`src/rtl/uart_echo_tester_if.sv`:
```
// Status and serial-line bundle for uart_echo_tester; master is the tester, slave is whoever starts it.
// Pure wiring: no latency, no backpressure (start is a single-cycle pulse).
interface uart_echo_tester_if;
  logic       start_in;
  logic       uart_rx_serial_in;
  logic       uart_tx_serial_out;
  logic       busy_out;
  logic       done_out;
  logic       pass_out;
  logic [7:0] err_count_out;
  logic [7:0] rx_count_out;

  modport master (
    input  start_in, uart_rx_serial_in,
    output uart_tx_serial_out, busy_out, done_out, pass_out, err_count_out, rx_count_out
  );

  modport slave (
    output start_in, uart_rx_serial_in,
    input  uart_tx_serial_out, busy_out, done_out, pass_out, err_count_out, rx_count_out
  );
endinterface

```
`src/rtl/uart_echo_tester.sv`:
```
// UART initiator: sends N_BYTES LFSR bytes back-to-back and checks the echoed stream against its own LFSR copy.
// TX line low one cycle after the start is accepted; start is ignored while a run is busy, no other backpressure.
module uart_echo_tester #(
  parameter int         CLK_FREQUENCY = 100_000_000,
  parameter int         BAUD_RATE     = 115_200,
  parameter int         N_BYTES       = 32,
  parameter logic [7:0] SEED          = 8'hA5,
  parameter int         TIMEOUT_BITS  = 200
) (
  input  logic               sysclk,
  input  logic               rst_in,
  uart_echo_tester_if.master bus
);

  localparam int CPB     = CLK_FREQUENCY / BAUD_RATE;
  localparam int HALF    = CPB / 2;
  localparam int TO_CLKS = TIMEOUT_BITS * CPB;
  localparam int CW      = $clog2(CPB + 1);
  localparam int TW      = $clog2(TO_CLKS + 1);

  localparam logic [7:0]    N8      = 8'(N_BYTES);
  localparam logic [CW-1:0] CPB_M1  = CW'(CPB - 1);
  localparam logic [CW-1:0] HALF_M1 = CW'(HALF - 1);
  localparam logic [TW-1:0] TO_M1   = TW'(TO_CLKS - 1);

  function automatic logic [7:0] lfsr_next(input logic [7:0] c);
    return {c[6:0], c[7] ^ c[5] ^ c[4] ^ c[3]};
  endfunction

  typedef enum logic [1:0] {S_IDLE, S_RUN, S_DRAIN, S_DONE} state_t;
  state_t r_state, w_state_nxt;

  logic [9:0]    r_tx_shift;
  logic [CW-1:0] r_tx_cnt;
  logic [3:0]    r_tx_bitn;
  logic          r_tx_busy;
  logic [7:0]    r_tx_bytes;
  logic [7:0]    r_tx_lfsr;

  logic [1:0]    r_rx_sync;
  logic          r_rx_prev;
  logic          r_rx_on;
  logic [CW-1:0] r_rx_cnt;
  logic [3:0]    r_rx_bitn;
  logic [7:0]    r_rx_data;
  logic [7:0]    r_rx_lfsr;
  logic [7:0]    r_rx_count;
  logic [7:0]    r_err;
  logic          r_pass;
  logic [TW-1:0] r_to_cnt;

  logic          w_active, w_start;
  logic          w_tx_bit_end, w_tx_frame_end, w_tx_last;
  logic          w_rx_d, w_rx_fall, w_rx_smp, w_rx_byte, w_rx_bad, w_rx_hit, w_timeout;
  logic [7:0]    w_rxc_nxt, w_err_nxt;
  logic [8:0]    w_sum;

  assign w_active       = (r_state == S_RUN) || (r_state == S_DRAIN);
  assign w_start        = bus.start_in && ((r_state == S_IDLE) || (r_state == S_DONE));
  assign w_tx_bit_end   = r_tx_busy && (r_tx_cnt == CPB_M1);
  assign w_tx_frame_end = w_tx_bit_end && (r_tx_bitn == 4'd9);
  assign w_tx_last      = w_tx_frame_end && ((r_tx_bytes + 8'd1) == N8);

  assign w_rx_d    = r_rx_sync[1];
  assign w_rx_fall = r_rx_prev && !w_rx_d;
  assign w_rx_smp  = r_rx_on && ((r_rx_bitn == 4'd0) ? (r_rx_cnt == HALF_M1) : (r_rx_cnt == CPB_M1));
  assign w_rx_byte = w_rx_smp && (r_rx_bitn == 4'd9) && w_active;
  assign w_rx_bad  = (r_rx_data != r_rx_lfsr) || !w_rx_d;
  assign w_rx_hit  = w_rx_byte && ((r_rx_count + 8'd1) == N8);
  assign w_timeout = (r_state == S_DRAIN) && (r_to_cnt == TO_M1) && !w_rx_byte;

  always_ff @(posedge sysclk or posedge rst_in) begin
    if (rst_in) r_state <= S_IDLE;
    else        r_state <= w_state_nxt;
  end

  always_comb begin
    w_state_nxt = r_state;
    w_rxc_nxt   = r_rx_count;
    w_err_nxt   = r_err;
    w_sum       = {1'b0, r_err} + {1'b0, N8 - r_rx_count};
    case (r_state)
      S_IDLE:  if (bus.start_in) w_state_nxt = S_RUN;
      S_RUN:   if (w_rx_hit) w_state_nxt = S_DONE;
               else if (w_tx_last) w_state_nxt = S_DRAIN;
      S_DRAIN: if (w_rx_hit || w_timeout) w_state_nxt = S_DONE;
      S_DONE:  if (bus.start_in) w_state_nxt = S_RUN;
      default: w_state_nxt = S_IDLE;
    endcase
    if (w_rx_byte) begin
      w_rxc_nxt = r_rx_count + 8'd1;
      if (w_rx_bad && (r_err != 8'hFF)) w_err_nxt = r_err + 8'd1;
    end else if (w_timeout) begin
      // bytes never echoed count as errors, saturating at 255
      w_err_nxt = w_sum[8] ? 8'hFF : w_sum[7:0];
    end
  end

  always_ff @(posedge sysclk or posedge rst_in) begin
    if (rst_in) begin
      r_tx_shift <= '1;
      r_tx_cnt   <= '0;
      r_tx_bitn  <= '0;
      r_tx_busy  <= 1'b0;
      r_tx_bytes <= '0;
      r_tx_lfsr  <= SEED;
    end else if (w_start) begin
      r_tx_shift <= '1;
      r_tx_cnt   <= '0;
      r_tx_bitn  <= '0;
      r_tx_busy  <= 1'b0;
      r_tx_bytes <= '0;
      r_tx_lfsr  <= SEED;
    end else if (r_state != S_RUN) begin
      r_tx_shift <= '1;
      r_tx_cnt   <= '0;
      r_tx_busy  <= 1'b0;
    end else if (!r_tx_busy) begin
      if (r_tx_bytes != N8) begin
        r_tx_shift <= {1'b1, r_tx_lfsr, 1'b0};
        r_tx_lfsr  <= lfsr_next(r_tx_lfsr);
        r_tx_busy  <= 1'b1;
        r_tx_bitn  <= '0;
        r_tx_cnt   <= '0;
      end
    end else if (w_tx_bit_end) begin
      r_tx_cnt <= '0;
      if (w_tx_frame_end) begin
        r_tx_bytes <= r_tx_bytes + 8'd1;
        r_tx_bitn  <= '0;
        // next start bit follows the stop bit with no idle gap
        if (!w_tx_last) begin
          r_tx_shift <= {1'b1, r_tx_lfsr, 1'b0};
          r_tx_lfsr  <= lfsr_next(r_tx_lfsr);
        end else begin
          r_tx_shift <= '1;
          r_tx_busy  <= 1'b0;
        end
      end else begin
        r_tx_shift <= {1'b1, r_tx_shift[9:1]};
        r_tx_bitn  <= r_tx_bitn + 4'd1;
      end
    end else begin
      r_tx_cnt <= r_tx_cnt + CW'(1);
    end
  end

  always_ff @(posedge sysclk or posedge rst_in) begin
    if (rst_in) begin
      r_rx_sync <= 2'b11;
      r_rx_prev <= 1'b1;
    end else begin
      r_rx_sync <= {r_rx_sync[0], bus.uart_rx_serial_in};
      r_rx_prev <= r_rx_sync[1];
    end
  end

  always_ff @(posedge sysclk or posedge rst_in) begin
    if (rst_in) begin
      r_rx_on   <= 1'b0;
      r_rx_cnt  <= '0;
      r_rx_bitn <= '0;
      r_rx_data <= '0;
    end else if (!w_active) begin
      r_rx_on <= 1'b0;
    end else if (!r_rx_on) begin
      if (w_rx_fall) begin
        r_rx_on   <= 1'b1;
        r_rx_cnt  <= '0;
        r_rx_bitn <= '0;
      end
    end else if (w_rx_smp) begin
      r_rx_cnt <= '0;
      case (r_rx_bitn)
        // a start bit that is high again at mid-bit was a glitch
        4'd0:    if (w_rx_d) r_rx_on <= 1'b0;
                 else r_rx_bitn <= 4'd1;
        4'd9:    r_rx_on <= 1'b0;
        default: begin
          r_rx_data <= {w_rx_d, r_rx_data[7:1]};
          r_rx_bitn <= r_rx_bitn + 4'd1;
        end
      endcase
    end else begin
      r_rx_cnt <= r_rx_cnt + CW'(1);
    end
  end

  always_ff @(posedge sysclk or posedge rst_in) begin
    if (rst_in) begin
      r_rx_count <= '0;
      r_err      <= '0;
      r_pass     <= 1'b0;
      r_rx_lfsr  <= SEED;
      r_to_cnt   <= '0;
    end else if (w_start) begin
      r_rx_count <= '0;
      r_err      <= '0;
      r_pass     <= 1'b0;
      r_rx_lfsr  <= SEED;
      r_to_cnt   <= '0;
    end else begin
      r_rx_count <= w_rxc_nxt;
      r_err      <= w_err_nxt;
      if (w_rx_byte) r_rx_lfsr <= lfsr_next(r_rx_lfsr);
      if (w_rx_byte || ((w_state_nxt == S_DRAIN) && (r_state != S_DRAIN))) r_to_cnt <= '0;
      else if (r_state == S_DRAIN) r_to_cnt <= r_to_cnt + TW'(1);
      if ((w_state_nxt == S_DONE) && (r_state != S_DONE))
        r_pass <= (w_err_nxt == 8'd0) && (w_rxc_nxt == N8);
    end
  end

  assign bus.uart_tx_serial_out = r_tx_shift[0];
  assign bus.busy_out           = w_active;
  assign bus.done_out           = (r_state == S_DONE);
  assign bus.pass_out           = r_pass;
  assign bus.err_count_out      = r_err;
  assign bus.rx_count_out       = r_rx_count;

endmodule

```
`src/flat_wrapper.sv`:
```
// flat-port wrapper written by rule: the top's interface ports become plain ports
module uart_echo_tester_flat 
#(
  parameter int         CLK_FREQUENCY = 100_000_000,
  parameter int         BAUD_RATE     = 115_200,
  parameter int         N_BYTES       = 32,
  parameter logic [7:0] SEED          = 8'hA5,
  parameter int         TIMEOUT_BITS  = 200
)
  (sysclk, rst_in, bus_start_in, bus_uart_rx_serial_in, bus_uart_tx_serial_out, bus_busy_out, bus_done_out, bus_pass_out, bus_err_count_out, bus_rx_count_out);
  uart_echo_tester_if bus_i ();
  input  logic sysclk;
  input  logic rst_in;
  input wire logic [$bits(bus_i.start_in)-1:0] bus_start_in;
  input wire logic [$bits(bus_i.uart_rx_serial_in)-1:0] bus_uart_rx_serial_in;
  output wire logic [$bits(bus_i.uart_tx_serial_out)-1:0] bus_uart_tx_serial_out;
  output wire logic [$bits(bus_i.busy_out)-1:0] bus_busy_out;
  output wire logic [$bits(bus_i.done_out)-1:0] bus_done_out;
  output wire logic [$bits(bus_i.pass_out)-1:0] bus_pass_out;
  output wire logic [$bits(bus_i.err_count_out)-1:0] bus_err_count_out;
  output wire logic [$bits(bus_i.rx_count_out)-1:0] bus_rx_count_out;
  assign bus_i.start_in = bus_start_in;
  assign bus_i.uart_rx_serial_in = bus_uart_rx_serial_in;
  assign bus_uart_tx_serial_out = bus_i.uart_tx_serial_out;
  assign bus_busy_out = bus_i.busy_out;
  assign bus_done_out = bus_i.done_out;
  assign bus_pass_out = bus_i.pass_out;
  assign bus_err_count_out = bus_i.err_count_out;
  assign bus_rx_count_out = bus_i.rx_count_out;
  uart_echo_tester #(.CLK_FREQUENCY(CLK_FREQUENCY), .BAUD_RATE(BAUD_RATE), .N_BYTES(N_BYTES), .SEED(SEED), .TIMEOUT_BITS(TIMEOUT_BITS)) u_core (.sysclk(sysclk), .rst_in(rst_in), .bus(bus_i));
endmodule
```
`config.mk`:
```
export PLATFORM = asap7
export DESIGN_NAME = uart_echo_tester_flat
export DESIGN_NICKNAME = d
export VERILOG_FILES = /design/src/rtl/uart_echo_tester_if.sv /design/src/rtl/uart_echo_tester.sv /design/src/flat_wrapper.sv
export SDC_FILE = /design/constraint.sdc
export NUM_CORES = 1
export LEC_CHECK = 0
export ABC_AREA = 1
export BUFFER_PORTS_ARGS = -buffer_cell BUFx2_ASAP7_75t_R
export CAP_MARGIN = 20
export CORE_MARGIN = 1
export CORE_UTILIZATION = 50
export CORNER = TC
export DETAILED_ROUTE_END_ITERATION = 8
export PLACE_DENSITY = 0.68
export SLEW_MARGIN = 10
export SYNTH_ARGS = -nofsm -noshare
export SYNTH_HDL_FRONTEND = slang
export SYNTH_SLANG_ARGS = --single-unit
```
`constraint.sdc`:
```
# times in ps, capacitances in fF
create_clock -name sysclk -period 577 [get_ports sysclk]
set_input_delay 28.85 -clock sysclk [delete_from_list [all_inputs] [get_ports sysclk]]
set_output_delay 28.85 -clock sysclk [all_outputs]
set_load 1 [all_outputs]
```
==> run summary <==
The run finished with clean final reports. The number of flip-flops and latches in the synthesized netlist came out at roughly 110. Across the VDD grid, the largest voltage drop is 2.00 mV. The via count of the first global-routing pass is ~6600. The switching power is roughly 0.00032 W. The number of unique standard cell types used by synthesis came out at 40. Dividing total power by cell area gives a power density of about 5800 mW/mm2. The worst hold margin came out at 11.8 ps.

The largest driver fanout on the critical path is 16. The fraction of the cycle the final worst path needs came out at 0.865. The global router's overall resource usage came out at 0.0852.

The clock drives between 100 and 150 sinks. The total CTS buffers is 9. The synthesized-area fraction occupied by adder cells is 0.00559. The critical path goes through INVx1, NOR2x2, NOR2x2, AND2x2, INVx1, OA211x2, NOR2x1, INVx1, OR3x1, NAND2x1, OAI21x1. The cell that appears most often on the critical path is INVx1_ASAP7_75t_R.

The area growth from synthesis to final layout came out at 9.87%. The count of buffers added on input and output ports is 23. The filler cells instantiated in the layout total 1208. Setup repair after global routing left no endpoint under its margin. Setup violations remaining at the end of the flow were counted as 0. The number of maximum-capacitance constraint violations came out at 0. The worst slew margin relative to its limit came out at 0.300. After synthesis, the largest family of logic cells by area is simple AND/OR/NAND/NOR gates. The final weighted congestion of routability-driven global placement came out at approximately 0.57. The tightest min-delay check is of the primary input to register type.

The later pin in the worst-skew pair is clocked with a latency of between 60 and 70 ps. The register share of total power is 0.335. The number of warnings reported in the yosys synthesis log is 1. The library cells used most frequently in the layout, excluding fill and tap cells, are INVx1_ASAP7_75t_R (123), DFFASRHQNx1_ASAP7_75t_R (111), TIEHIx1_ASAP7_75t_R (111). The wire length of the first global-routing pass came out at between 3000 and 4000 um. The die covers approximately 280 um2. The DRC violation count after routing came out at 0.

The number of hold-slack violations in the final timing report came to 0. The maximum number of pins on one net before global-route repair came out at between 60 and 70. STA classifies the critical path endpoint as a register. The combinational cell fraction of total power came out at 0.486. On the critical path, the stage with the largest delay is an instance of OR3x1_ASAP7_75t_R. The number of violations reported at the end of detailed-routing iteration 0 is about 140. The number of placed I/O pins came out at 24. The sum of overflow across all layers after global routing is 0. The antenna violation net count after detailed routing came out at 0. The static leakage came out at just over 90 nW. The H-tree generated during clock tree synthesis spans 3 levels. The number of cell rows came out at 54. The critical path required time came out at around 640 ps.

The routed wirelength normalized by instance count is roughly 1.8 um. The clock transition time at the flip-flop clock pins of the worst setup and hold paths came out at approximately 33 ps. The internal power is around 0.00037 W.

The post-synth design cell area came out at between 100 and 150 um2. The synthesized-area fraction occupied by and/or/nand/nor cells is 0.304. The worst path arrival time came out at between 500 and 600 ps. The total design power is 0.000692 W. The number of instances resized during post-cts repair is 0. The maximum operating frequency came out at ~2000 MHz. The per-instance average area after synthesis came out at around 0.13 um2. The count of buffers added by post-CTS timing repair for setup came out at 0.

The final layout net count came out at approximately 970. Summing over every cut layer, the via total after detailed routing is about 7400. The largest stage delay on the critical path is between 80 and 90 ps. The slew of the pin with the lowest slew margin is 224 ps. The first-pass iteration count of the detailed router came out at 4. The x dimension of the die is 16.8 um.

The die height came out at 16.8 um. The sequential cell area fraction in the yosys report came out at 0.384. The total wire length after detailed routing is 1930 um.

The gate count of the mapped netlist is 828. The starting utilization of the core area is 0.509. The root buffer cell chosen for the clock tree is BUFx4_ASAP7_75t_R.

The final antenna diode count came out at 0. The core region is between 200 and 250 um2. The most common library cell in the layout ignoring fill and taps is INVx1_ASAP7_75t_R. The critical path contains buffers and inverters numbering 3 combined.

The layout cell share with drive strength beyond 1 is 0.197. The quantity of hold-fixing buffers added after cts is 4. Grouping stages by cell kind, the critical path spends the most delay in simple AND/OR/NAND/NOR gates.

The worst-case clock buffer depth came out at 2. The share of the synthesized area in compound gates (AO/OA/AOI/OAI) came out at 0.195. The max-slew violation count was 0.

The setup total negative slack came out at 0 ps. TritonCTS built the clock tree. The time the worst path needs with I/O delays and setup came out at between 400 and 500 ps. Of the total power, the share spent switching nets is 0.469. The routed via count divided by cell count came out at 6.86.

The xor and xnor area share after synthesis came out at 0.0410. The worst setup path is launched from a register. After legalization and detailed placement, the total HPWL measured between 1000 and 1500 um. The clock power share is 0.179. The worst clock skew on the final layout is roughly 6 ps. The category of the most critical setup path is register to register.
[flip-flops by register name, indices dropped and copies added (netlist names), 2 cells and up]
register                  count
u_core.r_tx_bitn              4
u_core.r_tx_lfsr              8
u_core.r_tx_shift             9
u_core.r_to_cnt              18
u_core.r_tx_cnt              10
u_core.bus.rx_count_out       8
u_core.r_rx_sync              2
u_core.bus.err_count_out      8
u_core.r_rx_cnt              10
u_core.r_rx_bitn              4
u_core.r_rx_data              8
u_core.r_state                2
u_core.r_rx_lfsr              8
u_core.r_tx_bytes             8
[metrics by stage]
step,cells,setup WS [ps],cell area [um2],util
6_report,1077,78.0,120,0.560
5_1_grt,1077,54.0,120,0.560
4_1_cts,1075,78.6,120,0.559
3_5_place_dp,1055,84.3,118,0.549
3_3_place_gp,1055,95.6,118,0.549
2_1_floorplan,938,92.4,114,-
[metal layers]
metal  part of all wire  routed length, um  track usage  vias up
M1                    -                  -            -     2855
M2                 0.43                830        0.223     4160
M3                 0.48                919        0.163      349
M4                0.076                147       0.0146       21
M5                0.016                 31       0.0176        0
M6                    0                  0            0        0
M7                    0                  0            0        -
[path summary, 6_finish.rpt]
check,depth (start not counted),from,end,slack (ps)
min,4,bus_start_in,u_core.r_tx_lfsr[1]$_DFFE_PP0P_,12
max,11,u_core.r_state[0]$_DFF_PP0_,u_core.r_tx_lfsr[6]$_DFFE_PP0P_,78
max in group asynchronous,4,rst_in,u_core.r_to_cnt[15]$_DFFE_PP0P_,427
max reg2reg,11,u_core.r_state[0]$_DFF_PP0_,u_core.r_tx_lfsr[6]$_DFFE_PP0P_,78
min reg2reg,1,u_core.r_rx_sync[0]$_DFF_PP1_,u_core.r_rx_sync[1]$_DFF_PP1_,41
min in group asynchronous,3,rst_in,u_core.r_rx_data[2]$_DFFE_PP0P_,16
[kinds of logic (layout without fill, tap and decap cells)]
| group | after synthesis | in the layout |
|---|---|---|
| other | 1 | 111 |
| and+or+nand+nor | 339 | 339 |
| adders and majority gates | 3 | 3 |
| DFF | 111 | 111 |
| AOI/OAI and AO/OA | 196 | 196 |
| buffers and inverters | 150 | 181 |
| xor gates and xnor gates | 28 | 28 |
[layout make-up]
cell class | count | area, um2 | area share
clock buffer | 10 | 1.12 | 0.00933
clock inverter | 6 | 0.831 | 0.00691
inverter | 128 | 5.73 | 0.0476
multi-input combinational | 566 | 59.7 | 0.496
sequential | 111 | 42.1 | 0.350
tap | 108 | 3.15 | 0.0262
tie | 111 | 4.86 | 0.0404
timing repair buffer | 37 | 2.87 | 0.0239
[worst reg2reg max path, stage by stage (launching register included)]
cell and delay, ps:
DFFASRHQNx1_ASAP7_75t_R 83, INVx1_ASAP7_75t_R 30, NOR2x2_ASAP7_75t_R 28, NOR2x2_ASAP7_75t_R 40, AND2x2_ASAP7_75t_R 60, INVx1_ASAP7_75t_R 22, OA211x2_ASAP7_75t_R 45, NOR2x1_ASAP7_75t_R 19
INVx1_ASAP7_75t_R 17, OR3x1_ASAP7_75t_R 89, NAND2x1_ASAP7_75t_R 43, OAI21x1_ASAP7_75t_R 16
[synth_stat cells, drive strengths merged]
library cell	n	area (um2)
AND2	41	3.59
AND3	51	4.46
AND4	10	1.02
AND5	3	0.350
AO21	59	5.18
AO22	1	0.131
AO32	7	0.816
AOI21	23	2.68
AOI211	2	0.350
AOI22	12	1.75
BUF	22	2.01
DFFASRHQN	111	42.1
FA	3	0.612
INV	128	5.70
NAND2	97	9.42
NAND3	17	2.99
NOR2	87	8.02
NOR3	6	0.962
OA21	31	3.16
OA211	4	0.467
OAI21	53	6.18
OAI22	4	0.583
OR2	3	0.262
OR3	19	1.66
OR4	4	0.408
OR5	1	0.117
TIEHI	1	0.0437
XNOR2	3	0.481
XOR2	25	4.01
[power groups by stage]
stage	clock network, W	logic (W)	registers, W
finish	0.000124	0.000336	0.000232
CTS	0.000127	0.000337	0.000232
floorplan	0	0.000320	0.000229
global placement	0	0.000334	0.000238
global route	0.000133	0.000355	0.000234
detailed placement	0	0.000336	0.000237
No activity file was read; power rests on OpenSTA's default activity.
